$ cat src/rtl/imem_loader_if.sv
// Byte-stream input and instruction-memory write port of the program loader.
// The loader takes the slave side; the host/memory side takes the master side.
interface imem_loader_if #(
  parameter int ADDR_W = 16,
  parameter int DATA_W = 24
);
  logic [7:0]        byte_in;
  logic              byte_valid;
  logic              byte_ready;
  logic              mem_we;
  logic [ADDR_W-1:0] mem_addr;
  logic [DATA_W-1:0] mem_wdata;

  modport master (
    output byte_in, byte_valid,
    input  byte_ready, mem_we, mem_addr, mem_wdata
  );

  modport slave (
    input  byte_in, byte_valid,
    output byte_ready, mem_we, mem_addr, mem_wdata
  );
endinterface

$ cat src/rtl/imem_loader.sv
// Program loader: packs a big-endian byte stream into 24-bit instruction words,
// writes them to sequential addresses from 0, and holds the core until done.
module imem_loader #(
  parameter int ADDR_W = 16,
  parameter int DATA_W = 24
) (
  input  logic              clk,
  input  logic              rst,
  input  logic              start,
  input  logic [ADDR_W-1:0] length,
  imem_loader_if.slave      bus,
  output logic              busy,
  output logic              done,
  output logic              cpu_hold
);

  typedef enum logic [1:0] {IDLE, RECV, WRITE, DONE} state_t;

  state_t            state_reg, state_next;
  logic [1:0]        idx_reg, idx_next;
  logic [DATA_W-1:0] word_reg, word_next;
  logic [ADDR_W-1:0] addr_reg, addr_next;
  logic [ADDR_W-1:0] len_reg, len_next;
  logic [ADDR_W-1:0] addr_inc;

  always_ff @(posedge clk or negedge rst) begin
    if (!rst) begin
      state_reg <= IDLE;
      idx_reg   <= 2'd0;
      word_reg  <= '0;
      addr_reg  <= '0;
      len_reg   <= '0;
    end else begin
      state_reg <= state_next;
      idx_reg   <= idx_next;
      word_reg  <= word_next;
      addr_reg  <= addr_next;
      len_reg   <= len_next;
    end
  end

  // The write address doubles as the word counter: both start at 0 and step together.
  assign addr_inc = addr_reg + 1'b1;

  always_comb begin
    state_next = state_reg;
    idx_next   = idx_reg;
    word_next  = word_reg;
    addr_next  = addr_reg;
    len_next   = len_reg;
    case (state_reg)
      IDLE, DONE: begin
        if (start) begin
          addr_next  = '0;
          idx_next   = 2'd0;
          len_next   = length;
          state_next = (length == '0) ? DONE : RECV;
        end
      end
      RECV: begin
        if (bus.byte_valid) begin
          case (idx_reg)
            2'd0:    word_next[23:16] = bus.byte_in;
            2'd1:    word_next[15:8]  = bus.byte_in;
            default: word_next[7:0]   = bus.byte_in;
          endcase
          if (idx_reg == 2'd2) begin
            idx_next   = 2'd0;
            state_next = WRITE;
          end else begin
            idx_next = idx_reg + 2'd1;
          end
        end
      end
      WRITE: begin
        addr_next  = addr_inc;
        state_next = (addr_inc == len_reg) ? DONE : RECV;
      end
      default: state_next = IDLE;
    endcase
  end

  // Outputs decode only registered state, so nothing is combinational from inputs.
  assign bus.byte_ready = (state_reg == RECV);
  assign bus.mem_we     = (state_reg == WRITE);
  assign bus.mem_addr   = addr_reg;
  assign bus.mem_wdata  = word_reg;
  assign busy           = (state_reg == RECV) || (state_reg == WRITE);
  assign done           = (state_reg == DONE);
  assign cpu_hold       = (state_reg != DONE);

endmodule

$ cat src/flat_wrapper.sv
// flat-port wrapper written by rule: the top's interface ports become plain ports
module imem_loader_flat 
#(
  parameter int ADDR_W = 16,
  parameter int DATA_W = 24
)
  (clk, rst, start, length, busy, done, cpu_hold, bus_byte_in, bus_byte_valid, bus_byte_ready, bus_mem_we, bus_mem_addr, bus_mem_wdata);
  imem_loader_if #(.ADDR_W(ADDR_W), .DATA_W(DATA_W)) bus_i ();
  input  logic clk;
  input  logic rst;
  input  logic start;
  input  logic [ADDR_W-1:0] length;
  output logic busy;
  output logic done;
  output logic cpu_hold;
  input wire logic [$bits(bus_i.byte_in)-1:0] bus_byte_in;
  input wire logic [$bits(bus_i.byte_valid)-1:0] bus_byte_valid;
  output wire logic [$bits(bus_i.byte_ready)-1:0] bus_byte_ready;
  output wire logic [$bits(bus_i.mem_we)-1:0] bus_mem_we;
  output wire logic [$bits(bus_i.mem_addr)-1:0] bus_mem_addr;
  output wire logic [$bits(bus_i.mem_wdata)-1:0] bus_mem_wdata;
  assign bus_i.byte_in = bus_byte_in;
  assign bus_i.byte_valid = bus_byte_valid;
  assign bus_byte_ready = bus_i.byte_ready;
  assign bus_mem_we = bus_i.mem_we;
  assign bus_mem_addr = bus_i.mem_addr;
  assign bus_mem_wdata = bus_i.mem_wdata;
  imem_loader #(.ADDR_W(ADDR_W), .DATA_W(DATA_W)) u_core (.clk(clk), .rst(rst), .start(start), .length(length), .bus(bus_i), .busy(busy), .done(done), .cpu_hold(cpu_hold));
endmodule
$ cat config.mk
export PLATFORM = asap7
export DESIGN_NAME = imem_loader_flat
export DESIGN_NICKNAME = d
export VERILOG_FILES = /design/src/rtl/imem_loader_if.sv /design/src/rtl/imem_loader.sv /design/src/flat_wrapper.sv
export SDC_FILE = /design/constraint.sdc
export NUM_CORES = 1
export LEC_CHECK = 0
export BUFFER_PORTS_ARGS = -buffer_cell BUFx2_ASAP7_75t_R
export CAP_MARGIN = 25
export CORE_ASPECT_RATIO = 1.75
export CORE_MARGIN = 3
export CORE_UTILIZATION = 56
export CORNER = BC
export CTS_CLUSTER_SIZE = 12
export DETAILED_ROUTE_END_ITERATION = 16
export MAX_ROUTING_LAYER = M5
export PLACE_DENSITY = 0.84
export SLEW_MARGIN = 20
export SYNTH_ARGS = -nofsm -noshare
export SYNTH_HDL_FRONTEND = slang
export SYNTH_SLANG_ARGS = --single-unit
$ cat constraint.sdc
# times in ps, capacitances in fF
create_clock -name clk -period 286 [get_ports clk]
set_input_delay 42.9 -clock clk [delete_from_list [all_inputs] [get_ports clk]]
set_output_delay 42.9 -clock clk [all_outputs]
set_load 2 [all_outputs]
======== Word level (Yosys, flattened, before mapping) ========
Cells that the tools add are included.
cells by class
  reductions and logical operators ........ 15
  muxes and demuxes ....................... 12
  shift-type cells ........................ 0
  equality and inequality tests ........... 10
  bitwise operators ....................... 1
  order comparisons ....................... 0
  multiply operators ...................... 0
  divide/modulo/power cells ............... 0
  $add $sub $neg .......................... 2
operators with widths
  kind                                                                      count
  16-bit one-hot mux with 2 select lines                                    1
  16-bit by 1-bit adder with 16-bit output (second input constant)          1
  16-bit == test                                                            1
  16-bit zero test                                                          1
  16-bit two-way mux                                                        1
  2-bit two-way mux                                                         8
  3-bit AND reduction                                                       5
  2-bit == test (second input constant)                                     3
  2-bit inequality test (second input constant)                             3
  2-bit one-hot mux with 3 select lines                                     1
  2-bit by 1-bit == test with 1-bit output (second input constant)          2
  2-bit zero test                                                           2
  2-bit one-hot mux with 2 select lines                                     1
  2-bit AND reduction                                                       2
  2-bit nonzero test                                                        2
  2-bit OR reduction                                                        2
  2-bit by 1-bit adder with 2-bit output (second input constant)            1
  2-bit by 1-bit inequality test with 1-bit output (second input constant)  1
  1-bit logical OR                                                          1
  1-bit NOT                                                                 1
storage, ports and cells
  bits in writable memories ............... 0
  ROM bits ................................ 0
  input port bits ......................... 28
  bits in latches ......................... 0
  output and inout port bits .............. 45
  flip-flop bits (word level) ............. 60
  memories ................................ 0
  word-level logic and storage cells ...... 47

======== Logic depth before layout (Yosys ltp) ========
Gate-level depths: netlist of the first run.
  depth after elaboration ................. 4
  depth in mapped cells ................... 9
  gate-level depth less buffers ........... 7

======== Least setup slack after synthesis of the first run ========
No wires, ideal clock.
  path type ............................... reg2reg
  start point ............................. register u_core.addr_reg[6] (netlist: u_core.bus.mem_addr[6])
  end point ............................... register u_core.state_reg[1]
  library setup time ...................... 15.3 ps
  path buffers ............................ 1
  cell stages (with the launch flop) ...... 9
  clock period less this slack ............ 274.8 ps
  setup slack ............................. 11.2 ps
  arrival ................................. 259.5 ps
  required time ........................... 270.7 ps
  cell sequence ........................... DFFASRHQNx1 OR4x2 OR3x1 BUFx6f OR3x2 OR4x1 OA211x2 OR5x1 AOI22x1
between the ends
  word-level cells in the longest chain between the ends .. 4
RTL lines
  item                                      line               source
  start: declaration                        imem_loader.sv:22  logic [ADDR_W-1:0] addr_reg, addr_next;
  start signal: assignment                  imem_loader.sv:37  addr_reg <= addr_next;
  16-bit by 1-bit adder with 16-bit output  imem_loader.sv:43  assign addr_inc = addr_reg + 1'b1;
  16-bit == test                            imem_loader.sv:77  state_next = (addr_inc == len_reg) ? DONE : RECV;
  2-bit two-way mux                         imem_loader.sv:77
  2-bit one-hot mux with 3 select lines     imem_loader.sv:51  case (state_reg)
  end signal: assignment                    imem_loader.sv:34  state_reg <= state_next;
  end: declaration                          imem_loader.sv:19  state_t state_reg, state_next;
No other way between the ends.
A chain may end at the register's enable or synchronous reset.

======== Worst setup path in the final report of the first run ========
Same ends and word-level chain as after synthesis.

==> run summary, run 1 <==
CTS root buf: BUFx4
DP Worst Slack: 16.79 ps
CTS Hold Buffers Added: 0
Final Total Pwr: 1.483 mW
Clk Latency, worst-skew pair: 46 ps
Flop2flop setup slack: 15 ps
Status: finished clean
Syn_area_per_cell: 0.1383 um^2
Max reg flops: 24
Maximum vdd ir drop: 4.161 mV
Setup Fix Bufs, Post-CTS: 0
Setup TNS: 0 ps
HPWL after DPL: 896.2 um
Critical R2R Launch: u_core.bus.mem_addr[6]$_DFFE_PN0P_
Fillers: 448
Combinational share of power: 45.3%
CTS buffer count: 9
Final Cycle Share: 94.72%
NumNets Final: 515
Mapped Cells: 352
First-pass GRT wire length: 1731 um
RSZ-0062 raised after global routing: no
Sw frac: 35.43%
Minimum clock period after layout: 270.9 ps
Most used DFF post-synth: DFFASRHQNx1
Flip-flop and latch count after synthesis: 60
Drt wl/cell: 1.912 um
Post-synth ARST share: 100.0%
Final Non-Filler Cells: 579
Number of port buffers: 72
Clk sinks: 60
Die X: 13.05 um
MaxCap Viol Count: 0
GR Overflow Total: 0
Int Power: 0.9576 mW
Worst Path Max Fanout: 9
Switching Power: 0.5255 mW
Largest area contributor in the netlist: DFFASRHQNx1
Max-slew violations: 0
Vias per inst: 6.048
Critical path origin: u_core.bus.mem_addr[6]$_DFFE_PN0P_
Data required time of the worst path: 318 ps
Pleak: 30.73 nW
DRC viols: 0
First-pass DRT Iterations: 4
Top Ports: 73
Final setup viols: 0
Die height: 18.33 um
Ant diodes: 0
R2R depth: 7
Synth area leaders: DFFASRHQNx1 (47%), AO21x1 (7.2%), OA21x2 (5.5%)
CP endpoint kind: register
Critical path launch point type: register
Die area: 239.2 um^2
RD Place Congestion: 0.6192
Hold Crit Class: in2reg
Max-slew headroom at the worst pin: 40.30%
FMAX: 3691 MHz
R2r endpoint: u_core.state_reg[1]$_DFFE_PN0P_
Layout cell share with drive strength beyond 1: 34.42%
M3 WL: 571 um
Vias in the first global route: 3438
Hold Fails Final Rpt: 0
Clock slew at reported path FFs: 15 ps
Initial Util: 58.37%
Post-synthesis sequential area ratio: 46.72%
Num rows: 44
Worst setup endpoint: u_core.state_reg[1]$_DFFE_PN0P_
CP Class: reg2reg
Hold Crit Start: length[15]
Synthesis Warnings: 1
Core Area: 83.40 um^2
# resized after CTS: 0
Clock share of power: 18.2%
Worst Path Arrival: 303 ps
Pin count of the biggest net entering global routing: 61
Post-synth cell types: 30
Final WL: 1107 um
Count leader, synth: DFFASRHQNx1
Antenna violation net count after detailed routing: 0
Area growth from synthesis to layout: 24.17%
Seq pwr share: 36.5%
Drt initial violations: 98
Total number of vias: 3502
Setup ws final: 15.11 ps
Max H-tree Level: 3
PD cells: 24530 nW/um^2
M4 routed WL: 146 um
Tot GR Track Use: 7.388%
Inst Count DP: 564
CTS tree: built
Post-synth top cells: DFFASRHQNx1 (60), INVx1 (56), AO21x1 (40)
Post-synthesis cell area: 48.68 um^2
Setup Skew: 3.330 ps
Wl on M2: 342 um
CTS Buffer Depth: 2
Worst Tran Pin Value: 191.0 ps
Top-area cell type share of the netlist area: 46.72%
power groups by stage:
stage / Combinational, mW / Clock [mW] / Sequential [mW]
CTS: 0.678 / 0.271 / 0.543
floorplan: 0.531 / 0 / 0.539
global route: 0.708 / 0.281 / 0.549
global placement: 0.665 / 0 / 0.546
finish: 0.671 / 0.270 / 0.542
detailed placement: 0.675 / 0 / 0.549
kinds of logic after synthesis:
logic type	Yosys count	share of synthesized area, %
AO/OA/AOI/OAI	96	20.07
XOR/XNOR	15	4.942
buffers and inverters	76	8.535
flip-flops	60	46.72
other	1	0.08985
AND/OR/NAND/NOR	104	19.65
cell type report:
class                   count  area, um^2  area share, %
flip-flops and latches     60       22.74          37.63
tie cells                  60       2.624          4.342
multi-input cells         215       21.74          35.96
inverters                  56       2.449          4.052
well taps                  88       2.566          4.245
repair buffers             85       6.444          10.66
clock buffers              15       1.881          3.111
per-layer routing:
metal  up-vias  share of wire (%)  GRT usage, %
M7           -                  0             -
M6           0                  0             -
M5           0                4.2         2.361
M4          40                 13         3.414
M3         192                 52         11.93
M2        1905                 31         9.946
M1        1365                  -             -
critical path, stage by stage, from the launching register on:
cell         delay (ps)
DFFASRHQNx1          44
OR4x2                38
OR3x1                39
OR3x2                37
OR4x1                27
OA211x2              28
OR5x1                33
AOI22x1              11
per-stage QoR:
step | hold slack, ps | util, % | instance area (um^2)
after floorplan | 26.00 | - | 51.26
after global placement | 42.90 | 70.23 | 58.57
after detailed placement | 44.49 | 70.23 | 58.57
after CTS | 9.123 | 72.48 | 60.45
after global routing | 8.110 | 72.48 | 60.45
final | 10.58 | 72.48 | 60.45
cells in the final DEF (no fill, tap or decap), types with 3 or more instances in the layout:
cell type and count:
AOI21x1 3, OR2x2 7, OA21x2 26, BUFx2 74
XOR2x2 6, OAI21x1 13, AND2x2 11, BUFx3 12
TIEHIx1 60, INVx1 56, DFFASRHQNx1 60, OR3x1 13
AO32x1 6, NOR2x1 19, AND3x1 6, OA211x2 5
AO21x1 40, NAND2x1 27, BUFx4 9, OR4x1 10
OR5x1 3, XNOR2x2 9
how the worst min path moves through the flow:
stage / cells past startpoint / to / slack, ps
finish: 2 / u_core.len_reg[15]$_DFFE_PN0P_ / 11
global route: 2 / u_core.len_reg[4]$_DFFE_PN0P_ / 8
CTS: 2 / u_core.len_reg[2]$_DFFE_PN0P_ / 9
detailed placement: 1 / u_core.idx_reg[0]$_DFFE_PN0P_ / 44
global placement: 1 / u_core.idx_reg[0]$_DFFE_PN0P_ / 43
floorplan: 0 / u_core.bus.mem_addr[0]$_DFFE_PN0P_ / 26
No activity file was read; power rests on OpenSTA's default activity.
==> run 2: changes to the inputs <==
--- a/config.mk
+++ b/config.mk
@@ -7,14 +7,16 @@
 export LEC_CHECK = 0
 export BUFFER_PORTS_ARGS = -buffer_cell BUFx2_ASAP7_75t_R
 export CAP_MARGIN = 25
+export CELL_PAD_IN_SITES_DETAIL_PLACEMENT = 1
+export CELL_PAD_IN_SITES_GLOBAL_PLACEMENT = 1
 export CORE_ASPECT_RATIO = 1.75
 export CORE_MARGIN = 3
-export CORE_UTILIZATION = 56
+export CORE_UTILIZATION = 44
 export CORNER = BC
 export CTS_CLUSTER_SIZE = 12
 export DETAILED_ROUTE_END_ITERATION = 16
 export MAX_ROUTING_LAYER = M5
-export PLACE_DENSITY = 0.84
+export PLACE_DENSITY = 0.83
 export SLEW_MARGIN = 20
 export SYNTH_ARGS = -nofsm -noshare
 export SYNTH_HDL_FRONTEND = slang
==> run 2 against run 1 <==
  * Utilization down 15 points
  * Clock skew down 0.27 ps
  * Count of clock-buffer cells in the layout unchanged
  * Routed wire length is 8.3% higher
  * Via count grew 0.91%
  * Sequential share of layout area decreased by 0.57 points
  * Register-to-register slack gained 14 ps
  * Sequential cell count stayed put
  * Critical endpoint is now bus_mem_we
  * Largest cell class unchanged
  * Largest power group unchanged
  * Highest routed layer unchanged
==> run summary, run 2 (synthesis gave the netlist of run 1 again) <==
Final Cycle Share: 90.46%
Hold Fails Final Rpt: 0
Dpl cell area: 59.15 um^2
Initial Util: 45.74%
CP Class: reg2out
Pin count of the biggest net entering global routing: 41
CTS Hold Buffers Added: 0
Fillers: 818
Final Non-Filler Cells: 594
R2R depth: 7
CTS buffer count: 9
FMAX: 3865 MHz
Hold Crit Class: in2async
DRC viols: 0
Setup Skew: 3.060 ps
Tot GR Track Use: 6.813%
Critical path launch point type: register
Design Area, Final: 61.38 um^2
Number of port buffers: 72
CTS Buffer Depth: 2
NumNets Final: 517
Pleak: 31.38 nW
Die X: 13.95 um
Top Ports: 73
Max reg flops: 24
Num rows: 50
Inst Count DP: 578
Vias in the first global route: 3528
Final Util: 57.67%
Clk sinks: 60
Leading cell types in the layout, fill and taps excluded: BUFx2 (72), DFFASRHQNx1 (60), TIEHIx1 (60), INVx1 (56), AO21x1 (40)
Final setup viols: 0
Data required time of the worst path: 243 ps
Clk Latency, worst-skew pair: 46 ps
DP Worst Slack: 32.04 ps
Commonest non-fill, non-tap cell in the layout: BUFx2
Setup Fix Bufs, Post-CTS: 0
HPWL after DPL: 973.6 um
Area growth from synthesis to layout: 26.08%
Die height: 19.91 um
Setup ws final: 27.28 ps
Max-slew violations: 0
CTS root buf: BUFx4
Worst Tran Pin Value: 110.3 ps
Final WL: 1199 um
Max-slew headroom at the worst pin: 65.54%
Worst path cell trace: INVx1, NAND2x1, INVx1, BUFx3, BUFx2
Maximum vdd ir drop: 4.559 mV
CP delay by family, top: buffers and inverters
Flop2flop setup slack: 29 ps
MaxCap Viol Count: 0
GR Overflow Total: 0
Drt initial violations: 81
Final Total Pwr: 1.522 mW
Core Area: 106.4 um^2
CTS tree: built
Worst path max stage delay: 45 ps
CP Buf/Inv Count: 4
Die area: 277.8 um^2
CP endpoint kind: output pin
Clock slew at reported path FFs: 15 ps
Ant diodes: 0
PD cells: 24800 nW/um^2
Total number of vias: 3534
Most used cell, CP: INVx1
Slowest-stage cell, CP: DFFASRHQNx1
Layout cell share with drive strength beyond 1: 34.82%
Setup TNS: 0 ps
R2r endpoint: u_core.state_reg[1]$_DFFE_PN0P_
Minimum clock period after layout: 258.7 ps
Vias per inst: 5.949
Worst Path Arrival: 216 ps
RSZ-0062 raised after global routing: no
Antenna violation net count after detailed routing: 0
Critical R2R Launch: u_core.bus.mem_addr[6]$_DFFE_PN0P_
# resized after CTS: 0
Tightest hold margin: 4.543 ps
Max H-tree Level: 3
Status: finished clean
First-pass GRT wire length: 1847 um
First-pass DRT Iterations: 4
Drt wl/cell: 2.019 um
Worst Path Max Fanout: 15
RD Place Congestion: 0.6133
==> run 2: changes by cell type in the layout (fill, tap and decap cells not counted), sizes merged <==
| cell | before | now |
|---|---|---|
| INV | 56 | 57 |
| BUF | 100 | 102 |
==> run 2: final cells by class <==
type	instances	area, um^2	share of cell area (%)
flip-flops and latches	60	22.74	37.05
multi-input cells	215	21.74	35.42
repair buffers	87	6.678	10.88
well taps	100	2.916	4.751
tie cells	60	2.624	4.276
inverters	56	2.449	3.990
clock buffers	15	2.143	3.492
clock inverters	1	0.08748	0.1425
==> run 2: routing by layer <==
metal	up-vias	routed length, um	track usage, %
M7	-	0	-
M6	0	0	-
M5	0	39	1.627
M4	44	114	2.468
M3	147	645	11.78
M2	1973	400	9.361
M1	1370	-	-
==> run 2: worst max-delay path by stage <==
stage | end | from | slack, ps | cells past startpoint
2_1_floorplan | u_core.state_reg[1]$_DFFE_PN0P_ | u_core.bus.mem_addr[6]$_DFFE_PN0P_ | 11 | 8
3_3_place_gp | u_core.state_reg[1]$_DFFE_PN0P_ | u_core.bus.mem_addr[6]$_DFFE_PN0P_ | 35 | 7
3_5_place_dp | u_core.state_reg[1]$_DFFE_PN0P_ | u_core.bus.mem_addr[6]$_DFFE_PN0P_ | 32 | 7
4_1_cts | bus_mem_we | u_core.state_reg[1]$_DFFE_PN0P_ | 27 | 5
5_1_grt | bus_mem_we | u_core.state_reg[1]$_DFFE_PN0P_ | 16 | 5
6_report | bus_mem_we | u_core.state_reg[1]$_DFFE_PN0P_ | 27 | 5
==> run 2: worst register-to-register path: cells and delay by family (launching register included) <==
kind	cells	stage delay, ps
simple gates	5	160
flops	1	44
compound gates	2	38
==> run 2: power by group <==
part           internal [mW]  switching (mW)  total (mW)
Clock                  0.194           0.116       0.310
Sequential             0.444          0.0960       0.540
Combinational          0.353           0.320       0.673
==> run 3: changes to the inputs <==
--- a/config.mk
+++ b/config.mk
@@ -16,7 +16,8 @@
 export CTS_CLUSTER_SIZE = 12
 export DETAILED_ROUTE_END_ITERATION = 16
 export MAX_ROUTING_LAYER = M5
-export PLACE_DENSITY = 0.83
+export PLACE_DENSITY = 0.88
+export REMOVE_ABC_BUFFERS = 1
 export SLEW_MARGIN = 20
 export SYNTH_ARGS = -nofsm -noshare
 export SYNTH_HDL_FRONTEND = slang
==> run 3 against run 2 <==
  * Clock skew fell by 0.65 ps
  * First-iteration DRC count rose by 30%
  * Hold slack improved by 4.6 ps
  * Routed wire length rose by 9.3%
  * Final cell count fell by 0.34%
  * Clock power barely moved
  * Count of clock-buffer cells in the layout did not move
==> run summary, run 3 (synthesis gave the netlist of run 1 again) <==
Status: finished clean
Number of port buffers: 72
Switching Power: 0.5466 mW
DP Worst Slack: 26.63 ps
RD Place Congestion: 0.5757
HPWL after DPL: 1025 um
DRC viols: 0
Clk sinks: 60
Drt initial violations: 105
Die area: 277.8 um^2
CP Class: reg2reg
Clock share of power: 20.2%
Max-slew violations: 0
Hold Crit Class: in2reg
Top Ports: 73
Setup Fix Bufs, Post-CTS: 0
Final WL: 1311 um
Hold Fails Final Rpt: 0
CTS Buffer Depth: 2
Leading cell types in the layout, fill and taps excluded: BUFx2 (73), DFFASRHQNx1 (60), TIEHIx1 (60), INVx1 (56), AO21x1 (40)
Total number of vias: 3606
NumNets Final: 515
CP endpoint kind: register
MaxCap Viol Count: 0
Combinational share of power: 44.0%
Worst path max stage delay: 53 ps
Int Power: 0.9844 mW
# resized after CTS: 0
Core Area: 106.4 um^2
Vias in the first global route: 3612
Vias per inst: 6.091
First-pass DRT Iterations: 4
Max reg flops: 24
RSZ-0062 raised after global routing: no
Ant diodes: 0
Clk Latency, worst-skew pair: 46 ps
Die height: 19.91 um
Design Area, Final: 61.10 um^2
Num rows: 50
Drt wl/cell: 2.215 um
Initial Util: 45.74%
Setup Skew: 2.407 ps
Setup TNS: 0 ps
Data required time of the worst path: 318 ps
Worst Path Max Fanout: 6
FMAX: 3760 MHz
Setup ws final: 20.06 ps
Worst path cell trace: OR4x1, OR3x1, OR3x2, OR4x1, OA211x2, OR5x1, AOI22x1
Pleak: 31.02 nW
Slowest-stage cell, CP: DFFASRHQNx1
CTS Hold Buffers Added: 0
Die X: 13.95 um
Worst Path Arrival: 298 ps
Maximum vdd ir drop: 4.740 mV
Seq pwr share: 35.8%
Minimum clock period after layout: 265.9 ps
Dpl cell area: 58.92 um^2
Fillers: 833
Clock slew at reported path FFs: 15 ps
Area growth from synthesis to layout: 25.52%
Sw frac: 35.70%
Final Util: 57.41%
First-pass GRT wire length: 2021 um
Worst Tran Pin Value: 130.1 ps
Most used cell, CP: OR4x1
CTS buffer count: 9
Antenna violation net count after detailed routing: 0
Max-slew headroom at the worst pin: 59.33%
CTS tree: built
Commonest non-fill, non-tap cell in the layout: BUFx2
CTS root buf: BUFx4
Tot GR Track Use: 7.551%
Layout cell share with drive strength beyond 1: 34.55%
Critical path launch point type: register
Tightest hold margin: 9.124 ps
Final Cycle Share: 92.99%
Max H-tree Level: 3
PD cells: 25060 nW/um^2
GR Overflow Total: 0
Final setup viols: 0
Pin count of the biggest net entering global routing: 39
[run 3: cell types whose count changed in the layout (fill, tap and decap cells not counted)]
cell,previous run,this run
BUFx8,3,1
BUFx12,3,4
BUFx3,13,12
BUFx2,72,73
BUFx6f,2,1
[run 3: layout make-up]
class | instances | area (um^2) | share of cell area (%)
inverter | 56 | 2.449 | 4.009
tie | 60 | 2.624 | 4.295
sequential | 60 | 22.74 | 37.22
timing repair buffer | 85 | 6.444 | 10.55
clock buffer | 15 | 2.100 | 3.436
multi-input combinational | 215 | 21.74 | 35.58
tap | 100 | 2.916 | 4.772
clock inverter | 1 | 0.08748 | 0.1432
[run 3: worst max-delay path: cells and delay by family, from the launching register on]
family / cells / cell delay, ps
simple gates: 5 / 158
flops: 1 / 53
compound gates: 2 / 39
[run 3: through the flow]
| step | cells | total power [mW] |
|---|---|---|
| 2_1_floorplan | 391 | 1.054 |
| 3_3_place_gp | 576 | 1.214 |
| 3_5_place_dp | 576 | 1.233 |
| 4_1_cts | 592 | 1.543 |
| 5_1_grt | 592 | 1.589 |
| 6_report | 592 | 1.531 |
[run 3: final timing paths]
check	startpoint	to	slack, ps	cells after the start
worst max-delay path	u_core.bus.mem_addr[3]$_DFFE_PN0P_	u_core.state_reg[1]$_DFFE_PN0P_	20	7
worst min-delay path	length[13]	u_core.len_reg[13]$_DFFE_PN0P_	9	2
worst max register to register	u_core.bus.mem_addr[3]$_DFFE_PN0P_	u_core.state_reg[1]$_DFFE_PN0P_	20	7
worst min register to register	u_core.idx_reg[0]$_DFFE_PN0P_	u_core.idx_reg[0]$_DFFE_PN0P_	44	1
max in group asynchronous	rst	u_core.len_reg[5]$_DFFE_PN0P_	203	2
min in group asynchronous	rst	u_core.bus.mem_wdata[11]$_DFFE_PN0P_	15	1
[run 3: power groups by stage]
| stage | clock network, mW | registers, mW | logic (mW) |
|---|---|---|---|
| after global placement | 0 | 0.551 | 0.663 |
| after floorplan | 0 | 0.542 | 0.512 |
| after detailed placement | 0 | 0.556 | 0.677 |
| after global routing | 0.321 | 0.555 | 0.712 |
| final | 0.309 | 0.548 | 0.674 |
| after CTS | 0.311 | 0.550 | 0.682 |
[run 3: per-layer routing]
| layer | part of all wire [%] | GRT usage, % | vias to the layer above | wire length [um] |
|---|---|---|---|---|
| M3 | 53 | 12.98 | 200 | 697 |
| M7 | 0 | - | - | 0 |
| M4 | 11 | 3.134 | 26 | 147 |
| M2 | 32 | 10.25 | 2014 | 425 |
| M1 | - | - | 1366 | - |
| M5 | 3.1 | 1.642 | 0 | 41 |
| M6 | 0 | - | 0 | 0 |
